## src/rtl/ram_read_responder.sv

```systemverilog
// Read-channel responder: turns a 32-bit word read into two 16-bit SRAM accesses
// (low half, then high half) under arbiter req/grant, returning the word with a one-cycle is_ready.
module ram_read_responder #(
    parameter int ADDR_W      = 19,
    parameter int WAIT_CYCLES = 2
) (
    input  logic              clk,
    input  logic              reset,
    input  logic              sig_read,
    input  logic [ADDR_W-1:0] address,
    output logic [31:0]       data,
    output logic              is_ready,
    output logic              busy,
    output logic              sram_req,
    input  logic              sram_grant,
    output logic [ADDR_W:0]   sram_addr,
    output logic              sram_oe_n,
    output logic              sram_ub_n,
    output logic              sram_lb_n,
    input  logic [15:0]       sram_dq_in
);

    typedef enum logic [2:0] {IDLE, REQ, ACCESS, DONE, RELEASE} state_t;
    typedef enum logic {PH_LO = 1'b0, PH_HI = 1'b1} phase_t;

    localparam logic [3:0] CNT_INIT = 4'(WAIT_CYCLES);

    typedef struct packed {
        state_t            state;
        phase_t            phase;
        logic [3:0]        cnt;
        logic [ADDR_W-1:0] addr_q;
        logic [15:0]       data_lo;
        logic [31:0]       data;
        logic              is_ready;
        logic              busy;
        logic              sram_req;
        logic              oe_n;
        logic [ADDR_W:0]   sram_addr;
    } regs_t;

    localparam regs_t RST = '{
        state:     IDLE,
        phase:     PH_LO,
        cnt:       CNT_INIT,
        addr_q:    '0,
        data_lo:   '0,
        data:      '0,
        is_ready:  1'b0,
        busy:      1'b0,
        sram_req:  1'b0,
        oe_n:      1'b1,
        sram_addr: '0
    };

    regs_t r, r_d;

    always_ff @(posedge clk or posedge reset) begin
        if (reset) r <= RST;
        else       r <= r_d;
    end

    always_comb begin
        r_d          = r;
        r_d.is_ready = 1'b0;

        case (r.state)
            IDLE: begin
                if (sig_read) begin
                    r_d.state  = REQ;
                    r_d.addr_q = address;
                    r_d.phase  = PH_LO;
                end
            end
            REQ: begin
                if (sram_grant) begin
                    r_d.state = ACCESS;
                    r_d.cnt   = CNT_INIT;
                end
            end
            ACCESS: begin
                // Losing the grant abandons only the half in flight; phase is kept.
                if (!sram_grant) begin
                    r_d.state = REQ;
                end else if (r.cnt == 4'd1) begin
                    if (r.phase == PH_LO) begin
                        r_d.data_lo = sram_dq_in;
                        r_d.phase   = PH_HI;
                        r_d.cnt     = CNT_INIT;
                    end else begin
                        r_d.data  = {sram_dq_in, r.data_lo};
                        r_d.state = DONE;
                    end
                end else begin
                    r_d.cnt = r.cnt - 4'd1;
                end
            end
            DONE: begin
                r_d.is_ready = 1'b1;
                r_d.state    = sig_read ? RELEASE : IDLE;
            end
            RELEASE: begin
                if (!sig_read) r_d.state = IDLE;
            end
            default: r_d.state = IDLE;
        endcase

        // SRAM-side outputs are registered from the state being entered.
        r_d.busy     = (r_d.state != IDLE);
        r_d.sram_req = (r_d.state == REQ) || (r_d.state == ACCESS);
        r_d.oe_n     = (r_d.state != ACCESS);
        if (r_d.state == ACCESS) r_d.sram_addr = {r_d.addr_q, r_d.phase};
    end

    assign data      = r.data;
    assign is_ready  = r.is_ready;
    assign busy      = r.busy;
    assign sram_req  = r.sram_req;
    assign sram_addr = r.sram_addr;
    assign sram_oe_n = r.oe_n;
    assign sram_ub_n = r.oe_n;
    assign sram_lb_n = r.oe_n;

endmodule

```

## config.mk

```make
export PLATFORM = ihp-sg13g2
export DESIGN_NAME = ram_read_responder
export DESIGN_NICKNAME = d
export VERILOG_FILES = /design/src/rtl/ram_read_responder.sv
export SDC_FILE = /design/constraint.sdc
export NUM_CORES = 1
export LEC_CHECK = 0
export ABC_AREA = 1
export BUFFER_PORTS_ARGS = -buffer_cell sg13g2_buf_2
export CELL_PAD_IN_SITES_DETAIL_PLACEMENT = 1
export CELL_PAD_IN_SITES_GLOBAL_PLACEMENT = 2
export CORE_AREA = 20 20 170 173
export DETAILED_ROUTE_END_ITERATION = 10
export DIE_AREA = 0 0 190 193
export GPL_ROUTABILITY_DRIVEN = 0
export PLACE_DENSITY = 0.77
export SLEW_MARGIN = 20
export SYNTH_ARGS = -nofsm -noshare
export SYNTH_HDL_FRONTEND = slang
export SYNTH_SLANG_ARGS = --single-unit
```

## constraint.sdc

```tcl
create_clock -name clk -period 2.6 [get_ports clk]
set_input_delay 0.52 -clock clk [delete_from_list [all_inputs] [get_ports clk]]
set_output_delay 0.52 -clock clk [all_outputs]
set_load 0.02 [all_outputs]
```

==> flow_metrics.py, run 1 <==
metrics = {
    "outcome": {
        "status": "finished, violations left",
        "violations": "max-fanout violations",
    },
    "clock_network": {
        "htreeDepth": 4,
        "worstSkewPairLatency_ns": 0.30,
        "ctsHoldBuffers": 0,
        "cts_buffer_depth": 2,
        "cts_tree": "done",
        "cts.clk_slew.worst_paths_ns": 0.03,
        "post_cts_resized": 0,
        "post-cts-setup-buffers": 0,
        "ctsRootBufferMaster": "buf_8",
        "cts_buffers": 17,
        "clock-sinks": 99,
    },
    "pwr": {
        "power.total_uw": 4910,
        "p_leak_uw": 0.815,
        "peakVddDrop_v": 0.00941,
        "powerDensity_nw_per_um2": 532,
    },
    "routing": {
        "vias": 3123,
        "drt_pass1_iterations": 4,
        "metal2_length_um": 8180,
        "drtIter0Drc": 127,
        "metal4_length_um": 93,
        "drt-vias-per-instance": 5.68,
        "wl_metal3_um": 6880,
        "final_antenna_net_count": 0,
        "wl_per_cell_um": 27.6,
        "drc_errors": 0,
        "drt_wl_total_um": 15200,
    },
    "timing": {
        "tightest_slew_ns": 0.373,
        "drv_fanout": 1,
        "hold_slack_ns": 0.288,
        "tns_ns": 0,
        "finalSetupViolCount": 0,
        "period_minus_slack_ns": 1.61,
        "slew_violations": 0,
        "setup_slack_ns": 0.989,
        "slew_headroom_pct": 85.1,
        "fmax_mhz": 621,
        "period_share_pct": 61.9,
        "rsz0062_at_grt": "no",
        "finClkSkew_ns": 0.00416,
        "hold_viol": 0,
    },
    "setup_path": {
        "worstPathArrival_ns": 1.79,
        "cp-end-kind": "flip-flop",
        "crit_chain": "inv_1 -> nand3_1 -> nor2_2 -> nand3_1 -> buf_1 -> buf_1 -> mux2_1",
        "crit_fanout": 8,
        "cp.required_ns": 2.78,
        "crit_type": "reg2reg",
        "cp_slowest_cell": "nand3_1",
        "max_stage_delay_ns": 0.36,
        "start_kind": "flip-flop",
    },
    "floorplanning": {
        "die-area_um2": 36700,
        "die_w_um": 190,
        "io_pins": 97,
        "initial_core_util_pct": 35.9,
        "fp-row-count": 39,
        "design.core.area_um2": 22100,
        "die_y_um": 193,
        "tapCellCount": 0,
    },
    "layout": {
        "most-common-layout-cells": "nand2_1, dfrbpq_1, buf_2",
        "stdcell_area_um2": 9230,
        "final_common_cell": "nand2_1",
        "final_nets": 578,
        "area_delta_synth_final_pct": 16.4,
        "antenna_cells": 0,
        "final_layout_size_suffix_gt1_share_pct": 21.1,
    },
    "grt": {
        "grt_use_metal3_pct": 9.42,
        "antenna_found_initial": 0,
        "grt_util_all_layers_pct": 5.79,
        "grt_pass1_wl_um": 24000,
        "grt_pass1_vias": 3516,
        "grt_max_degree": 17,
        "grt-busiest-layer": "Metal2",
        "metal4_usage_pct": 0,
        "grt_use_metal2_pct": 14.3,
        "overflow": 0,
    },
    "yosys": {
        "ys_ff_latch": 99,
        "ys_seq_area_share_pct": 61.2,
        "synth_area_per_cell_um2": 17.4,
        "yosys_warnings": 1,
        "ys.flop_type": "dfrbpq_1",
        "yosysTopAreaCell": "dfrbpq_1",
        "synth_cell_types": 18,
        "syn_inst": 456,
        "syn-num-nets": 495,
        "synth_top_cell_area_share_pct": 61.2,
        "syn_area_um2": 7930,
        "synthTopCellsByArea": "dfrbpq_1, nand2_1, buf_1",
    },
    "placement": {
        "io_buffers": 96,
        "dp_hpwl_um": 12000,
        "post_dp_cell_area_um2": 8410,
        "pre_cts_ws_ns": 0.720,
    },
    "hold_path": {
        "hold_class": "reg2reg",
    },
    "flow_run": {
        "cap_violations": 0,
    },
}
==> per-layer routing <==
layer	up-vias	share of wire [%]
Metal4	0	0.61
Metal5	-	0
Metal1	1678	-
Metal2	1429	54
Metal3	16	45
==> flip-flops by register name, summed over array words and instances, names as in the netlist <==
signal,count
data,32
sram_addr,20
r,43
is_ready,1
sram_lb_n,1
busy,1
sram_req,1
==> metrics by stage <==
step,util (%),cells
floorplan,-,456
global placement,38.1,520
detailed placement,38.1,520
CTS,41.8,550
global route,41.8,550
finish,41.8,550
==> where the power goes <==
part           switching [µW]  internal [µW]  total, µW
combinational             517            283        800
sequential                110           2600       2710
clock                     460            936       1400
total                    1090           3820       4910
==> worst paths after layout <==
path	start	endpoint	depth (start not counted)	slack (ns)
setup / recovery	r[98]	data[2]	7	0.99
hold / removal	r[68]	r[68]	2	0.29
setup reg to reg	r[98]	data[2]	7	0.99
min in group asynchronous	reset	r[86]	3	0.73
hold reg to reg	r[68]	r[68]	2	0.29
max in group asynchronous	reset	sram_addr[17]	5	1.40
==> cells in the mapped netlist, types with 3 or more instances <==
| cell | count |
|---|---|
| buf_2 | 5 |
| nand4_1 | 20 |
| a21oi_1 | 3 |
| dfrbpq_1 | 99 |
| inv_1 | 32 |
| buf_4 | 6 |
| mux2_1 | 16 |
| o21ai_1 | 35 |
| nor2_1 | 8 |
| nand3_1 | 30 |
| nand2_1 | 129 |
| buf_1 | 64 |
==> critical path: cells and delay by family (launching register included) <==
kind / cells / cell delay (ns)
buffers and inverters: 3 / 0.41
flip-flops: 1 / 0.20
multiplexers: 1 / 0.15
AND/OR/NAND/NOR: 3 / 0.73
==> kinds of logic after synthesis <==
kind of cell           share of synthesized area [%]
DFF                                             61.2
muxes                                           3.66
and+or+nand+nor                                 19.2
AOI/OAI and AO/OA                               4.53
buffers and inverters                           11.5
==> area by class of cell <==
cell class,count,area [µm²]
Timing Repair Buffer,143,1210
Fill cell,1504,12800
Inverter,32,174
Clock inverter,13,70.8
Sequential cell,99,4850
Multi-Input combinational cell,246,2170
Clock buffer,17,749
No activity file was read; power rests on OpenSTA's default activity.
==> run 2, diff against run 1 <==
==> constraint.sdc (replaced) <==
create_clock -name clk -period 1.7 [get_ports clk]
set_input_delay 0.34 -clock clk [delete_from_list [all_inputs] [get_ports clk]]
set_output_delay 0.34 -clock clk [all_outputs]
set_load 0.02 [all_outputs]
==> run 2 against run 1 <==
  * The run still ends with max-fanout violations unresolved
  * Worst setup slack lost 0.70 ns
  * Flip-flop and latch count is the same
  * Total power grew 53%
  * Core utilization grew 0.30 points
  * Final cell count grew 1.3%
  * Clock skew grew 0.0075 ns
  * Combinational power grew 56%
  * Count of clock-buffer cells in the layout is the same
  * Cell area grew 0.71%
  * Sequential power grew 53%
  * Die area is the same
  * Critical path depth is the same
==> flow_metrics.py, run 2 (same netlist as run 1, synthesis figures left out) <==
metrics = {
    "layout": {
        "final_layout_size_suffix_gt1_share_pct": 21.7,
        "stdcell_area_um2": 9300,
        "area_delta_synth_final_pct": 17.2,
        "multi_input_area_um2": 2170,
        "most-common-layout-cells": "nand2_1, buf_2, dfrbpq_1",
        "largest_reg_flops": 43,
        "antenna_cells": 0,
        "regMostFlops": "r",
        "regArea_um2": 4850,
        "fillers": 1507,
        "final_nets": 585,
        "final_common_cell": "nand2_1",
        "stdcell_count": 557,
    },
    "clock_network": {
        "cts_tree": "done",
        "clock-sinks": 99,
        "ctsRootBufferMaster": "buf_8",
        "cts_buffer_depth": 2,
        "htreeDepth": 4,
        "post_cts_resized": 0,
        "cts.clk_slew.worst_paths_ns": 0.03,
        "ctsHoldBuffers": 0,
        "cts_buffers": 17,
        "post-cts-setup-buffers": 0,
        "worstSkewPairLatency_ns": 0.30,
    },
    "timing": {
        "hold_slack_ns": 0.233,
        "tns_ns": 0,
        "rsz0062_at_grt": "no",
        "period_share_pct": 82.8,
        "slew_headroom_pct": 88.2,
        "finalSetupViolCount": 0,
        "hold_viol": 0,
        "tightest_slew_ns": 0.295,
        "drv_fanout": 1,
        "fmax_mhz": 710,
        "slew_violations": 0,
        "finClkSkew_ns": 0.0117,
        "period_minus_slack_ns": 1.41,
    },
    "setup_path": {
        "crit_type": "reg2reg",
        "start_kind": "flip-flop",
        "max_stage_delay_ns": 0.24,
        "crit_path_start": "r[98]",
        "crit_chain": "inv_1 -> nand3_1 -> nor2_2 -> nand3_1 -> buf_4 -> buf_1 -> mux2_1",
        "crit_fanout": 7,
        "r2r_start": "r[98]",
        "cp_slowest_cell": "nand3_1",
        "timing.critical_path.to": "data[2]",
        "worstPathArrival_ns": 1.58,
        "critPathMostFrequentCell": "nand3_1",
        "reg2reg_depth": 7,
        "rrSetupSlack_ns": 0.29,
        "worst_r2r_endpoint": "data[2]",
        "cp.required_ns": 1.88,
        "cp-end-kind": "flip-flop",
    },
    "routing": {
        "metal4_length_um": 117,
        "drt_pass1_iterations": 4,
        "vias": 3126,
        "final_antenna_net_count": 0,
        "wl_per_cell_um": 27.6,
        "drtIter0Drc": 170,
        "drt-vias-per-instance": 5.61,
        "metal2_length_um": 8330,
        "wl_metal3_um": 6930,
        "drt_wl_total_um": 15400,
        "drc_errors": 0,
    },
    "floorplanning": {
        "die-area_um2": 36700,
        "io_pins": 97,
        "initial_core_util_pct": 35.9,
        "die_y_um": 193,
        "tapCellCount": 0,
        "fp-row-count": 39,
        "design.core.area_um2": 22100,
        "die_w_um": 190,
    },
    "placement": {
        "io_buffers": 96,
        "dp_hpwl_um": 12200,
        "place_inst": 527,
        "post_dp_cell_area_um2": 8480,
    },
    "outcome": {
        "violations": "max-fanout violations",
        "status": "finished, violations left",
    },
    "pwr": {
        "p_leak_uw": 0.806,
        "peakVddDrop_v": 0.0121,
        "powerDensity_nw_per_um2": 810,
    },
    "grt": {
        "antenna_found_initial": 0,
        "overflow": 0,
        "grt_max_degree": 17,
        "grt_pass1_wl_um": 24200,
        "grt_util_all_layers_pct": 5.88,
        "grt_pass1_vias": 3569,
    },
    "flow_run": {
        "cap_violations": 0,
    },
    "hold_path": {
        "hold_class": "in2reg",
    },
}
run 2: cell types whose count changed in the layout (fill, tap and decap cells not counted), sizes merged:
cell,delta
buf,+7
run 2: per-layer routing:
| metal | global-route usage [%] | part of all wire, % | vias to the layer above |
|---|---|---|---|
| Metal1 | - | - | 1692 |
| Metal4 | 0.0496 | 0.76 | 0 |
| Metal3 | 9.33 | 45 | 16 |
| Metal5 | 0 | 0 | - |
| Metal2 | 14.8 | 54 | 1418 |
run 2: power breakdown:
part,switching (µW),internal (µW)
sequential,168,3980
combinational,807,441
clock,698,1430
total,1670,5850
run 2: how the worst min path moves through the flow:
| stage | cells past startpoint | endpoint | from | slack (ns) |
|---|---|---|---|---|
| floorplan | 2 | sram_addr[10] | sram_addr[10] | 0.26 |
| global placement | 2 | r[63] | r[63] | 0.28 |
| detailed placement | 2 | r[65] | r[65] | 0.28 |
| CTS | 3 | r[60] | sram_dq_in[4] | 0.22 |
| global route | 3 | r[64] | sram_dq_in[8] | 0.22 |
| finish | 3 | r[60] | sram_dq_in[4] | 0.23 |
run 2: area by class of cell:
cell class              instances  share of cell area [%]
clock buffers                  17                    8.06
clock inverters                13                   0.761
inverters                      32                    1.89
multi-input cells             246                    23.4
flip-flops and latches         99                    52.2
repair buffers                150                    13.7
run 2: through the flow:
step	utilization, %	worst slack [ns]	power, µW
after global routing	42.1	0.128	7870
final	42.1	0.292	7530
after CTS	42.1	0.251	7600
after detailed placement	38.4	0.228	5450
after floorplan	-	0.287	5010
after global placement	38.4	0.278	5390
run 2: worst max-delay path, delay by kind of cell, from the launching register on:
family / cells / cell delay [ns]
buffers and inverters: 3 / 0.33
DFF: 1 / 0.21
muxes: 1 / 0.15
and+or+nand+nor: 3 / 0.59
==> run 3, diff against run 2 <==
==> constraint.sdc (replaced) <==
create_clock -name clk -period 1.4 [get_ports clk]
set_input_delay 0.28 -clock clk [delete_from_list [all_inputs] [get_ports clk]]
set_output_delay 0.28 -clock clk [all_outputs]
set_load 0.02 [all_outputs]
==> run 3 against run 2 <==
  * Critical endpoint is now data[30]
  * Via count increased by 0.26%
  * Sequential power increased by 21%
  * Largest power group unchanged
  * First-iteration DRC count fell by 42%
  * Register-to-register slack got worse by 0.14 ns
  * Global-route usage is essentially flat
  * Highest routed layer unchanged
  * Sequential share of layout area is 0.62 points lower
  * The run still ends with max-fanout violations unresolved
==> flow_metrics.py, run 3 (same netlist as run 1, synthesis figures left out) <==
metrics = {
    "routing": {
        "drtIter0Drc": 98,
        "final_antenna_net_count": 0,
        "vias": 3134,
        "drt_wl_total_um": 15400,
        "wl_metal3_um": 6560,
        "metal2_length_um": 8810,
        "wl_per_cell_um": 27.3,
        "drt_pass1_iterations": 4,
        "drc_errors": 0,
        "metal4_length_um": 33,
        "drt-vias-per-instance": 5.56,
    },
    "grt": {
        "grt_use_metal3_pct": 8.95,
        "antenna_found_initial": 0,
        "overflow": 0,
        "grt_pass1_wl_um": 24300,
        "grt_max_degree": 17,
        "grt_util_all_layers_pct": 5.86,
        "metal4_usage_pct": 0,
        "grt-busiest-layer": "Metal2",
        "grt_pass1_vias": 3513,
        "grt_use_metal2_pct": 15.3,
    },
    "placement": {
        "place_inst": 533,
        "io_buffers": 96,
        "dp_hpwl_um": 12100,
    },
    "clock_network": {
        "cts_tree": "done",
        "post_cts_resized": 0,
        "worstSkewPairLatency_ns": 0.30,
        "cts_buffers": 17,
        "cts_buffer_depth": 2,
        "ctsRootBufferMaster": "buf_8",
        "cts.clk_slew.worst_paths_ns": 0.03,
        "clock-sinks": 99,
        "htreeDepth": 4,
    },
    "setup_path": {
        "worstPathArrival_ns": 1.42,
        "crit_fanout": 8,
        "crit_type": "reg2reg",
        "crit_buf_inv": 4,
        "cp-end-kind": "flip-flop",
        "start_kind": "flip-flop",
        "max_stage_delay_ns": 0.20,
        "cp.required_ns": 1.57,
        "critPathTopFamily": "buffers and inverters",
        "crit_chain": "inv_1 -> nand3_1 -> nor2_2 -> nand3_1 -> buf_4 -> buf_1 -> buf_1 -> o21ai_1",
        "cp_slowest_cell": "dfrbpq_1",
    },
    "outcome": {
        "violations": "max-fanout violations",
        "status": "finished, violations left",
    },
    "timing": {
        "rsz0062_at_grt": "no",
        "slew_headroom_pct": 90.8,
        "period_minus_slack_ns": 1.25,
        "period_share_pct": 89.4,
        "tightest_slew_ns": 0.232,
        "drv_fanout": 1,
        "tns_ns": 0,
        "finalSetupViolCount": 0,
        "finClkSkew_ns": 0.0102,
        "hold_viol": 0,
        "fmax_mhz": 799,
        "slew_violations": 0,
    },
    "layout": {
        "final_common_cell": "nand2_1",
        "most-common-layout-cells": "nand2_1, buf_2, dfrbpq_1",
        "area_delta_synth_final_pct": 18.6,
        "stdcell_count": 564,
        "fillers": 1498,
        "antenna_cells": 0,
        "regMostFlops": "r",
        "largest_reg_flops": 43,
        "final_layout_size_suffix_gt1_share_pct": 23.0,
        "final_nets": 592,
    },
    "floorplanning": {
        "fp-row-count": 39,
        "design.core.area_um2": 22100,
        "tapCellCount": 0,
        "initial_core_util_pct": 35.9,
        "die-area_um2": 36700,
        "io_pins": 97,
        "die_y_um": 193,
        "die_w_um": 190,
    },
    "flow_run": {
        "cap_violations": 0,
    },
    "pwr": {
        "peakVddDrop_v": 0.00641,
        "p_leak_uw": 0.803,
        "powerDensity_nw_per_um2": 974,
    },
    "hold_path": {
        "hold_class": "in2reg",
    },
}
run 3: timing repair:
item,in CTS,in global routing
hold buffers,0,0
setup endpoints to repair,0,22
setup buffers,0,1
run 3: where the power goes:
group / internal, µW / total, µW / switching, µW
combinational: 573 / 1540 / 971
sequential: 4830 / 5030 / 199
clock: 1740 / 2590 / 849
run 3: worst register-to-register path: cells and delay by family (launching register included):
kind                   cells  stage delay [ns]
buffers and inverters      4             0.43
DFF                        1             0.20
and+or+nand+nor            3             0.41
AOI/OAI and AO/OA          1             0.09
run 3: per-stage QoR:
stage               area (µm²)  power [µW]  utilization (%)  hold WS (ns)  worst slack, ns
finish                    9410        9160             42.6         0.161            0.149
global route              9410        9580             42.6         0.148           0.0108
global placement          8570        6570             38.8         0.277            0.106
CTS                       9390        9250             42.5         0.155           0.0850
detailed placement        8570        6630             38.8         0.278            0.101
floorplan                 7930        6080                -         0.264           0.0467
run 3: final cells by class:
cell class	count	area, µm²	area share (%)
clock inverters	13	70.8	0.752
clock buffers	17	749	7.97
multi-input cells	246	2170	23.1
inverters	32	176	1.87
repair buffers	157	1390	14.8
flip-flops and latches	99	4850	51.6
run 3: final timing paths:
kind	slack, ns	depth (start not counted)	to	start
max in group asynchronous	0.76	4	sram_addr[13]	reset
hold / removal	0.16	3	r[98]	sig_read
setup / recovery	0.15	8	data[30]	r[98]
min in group asynchronous	0.25	2	sram_addr[12]	reset
hold reg to reg	0.29	2	sram_addr[18]	sram_addr[18]
setup reg to reg	0.15	8	data[30]	r[98]
run 3: metal layers:
metal   vias to the layer above  share of wire (%)
Metal2                     1412                 57
Metal1                     1714                  -
Metal5                        -                  0
Metal4                        0               0.21
Metal3                        8                 43
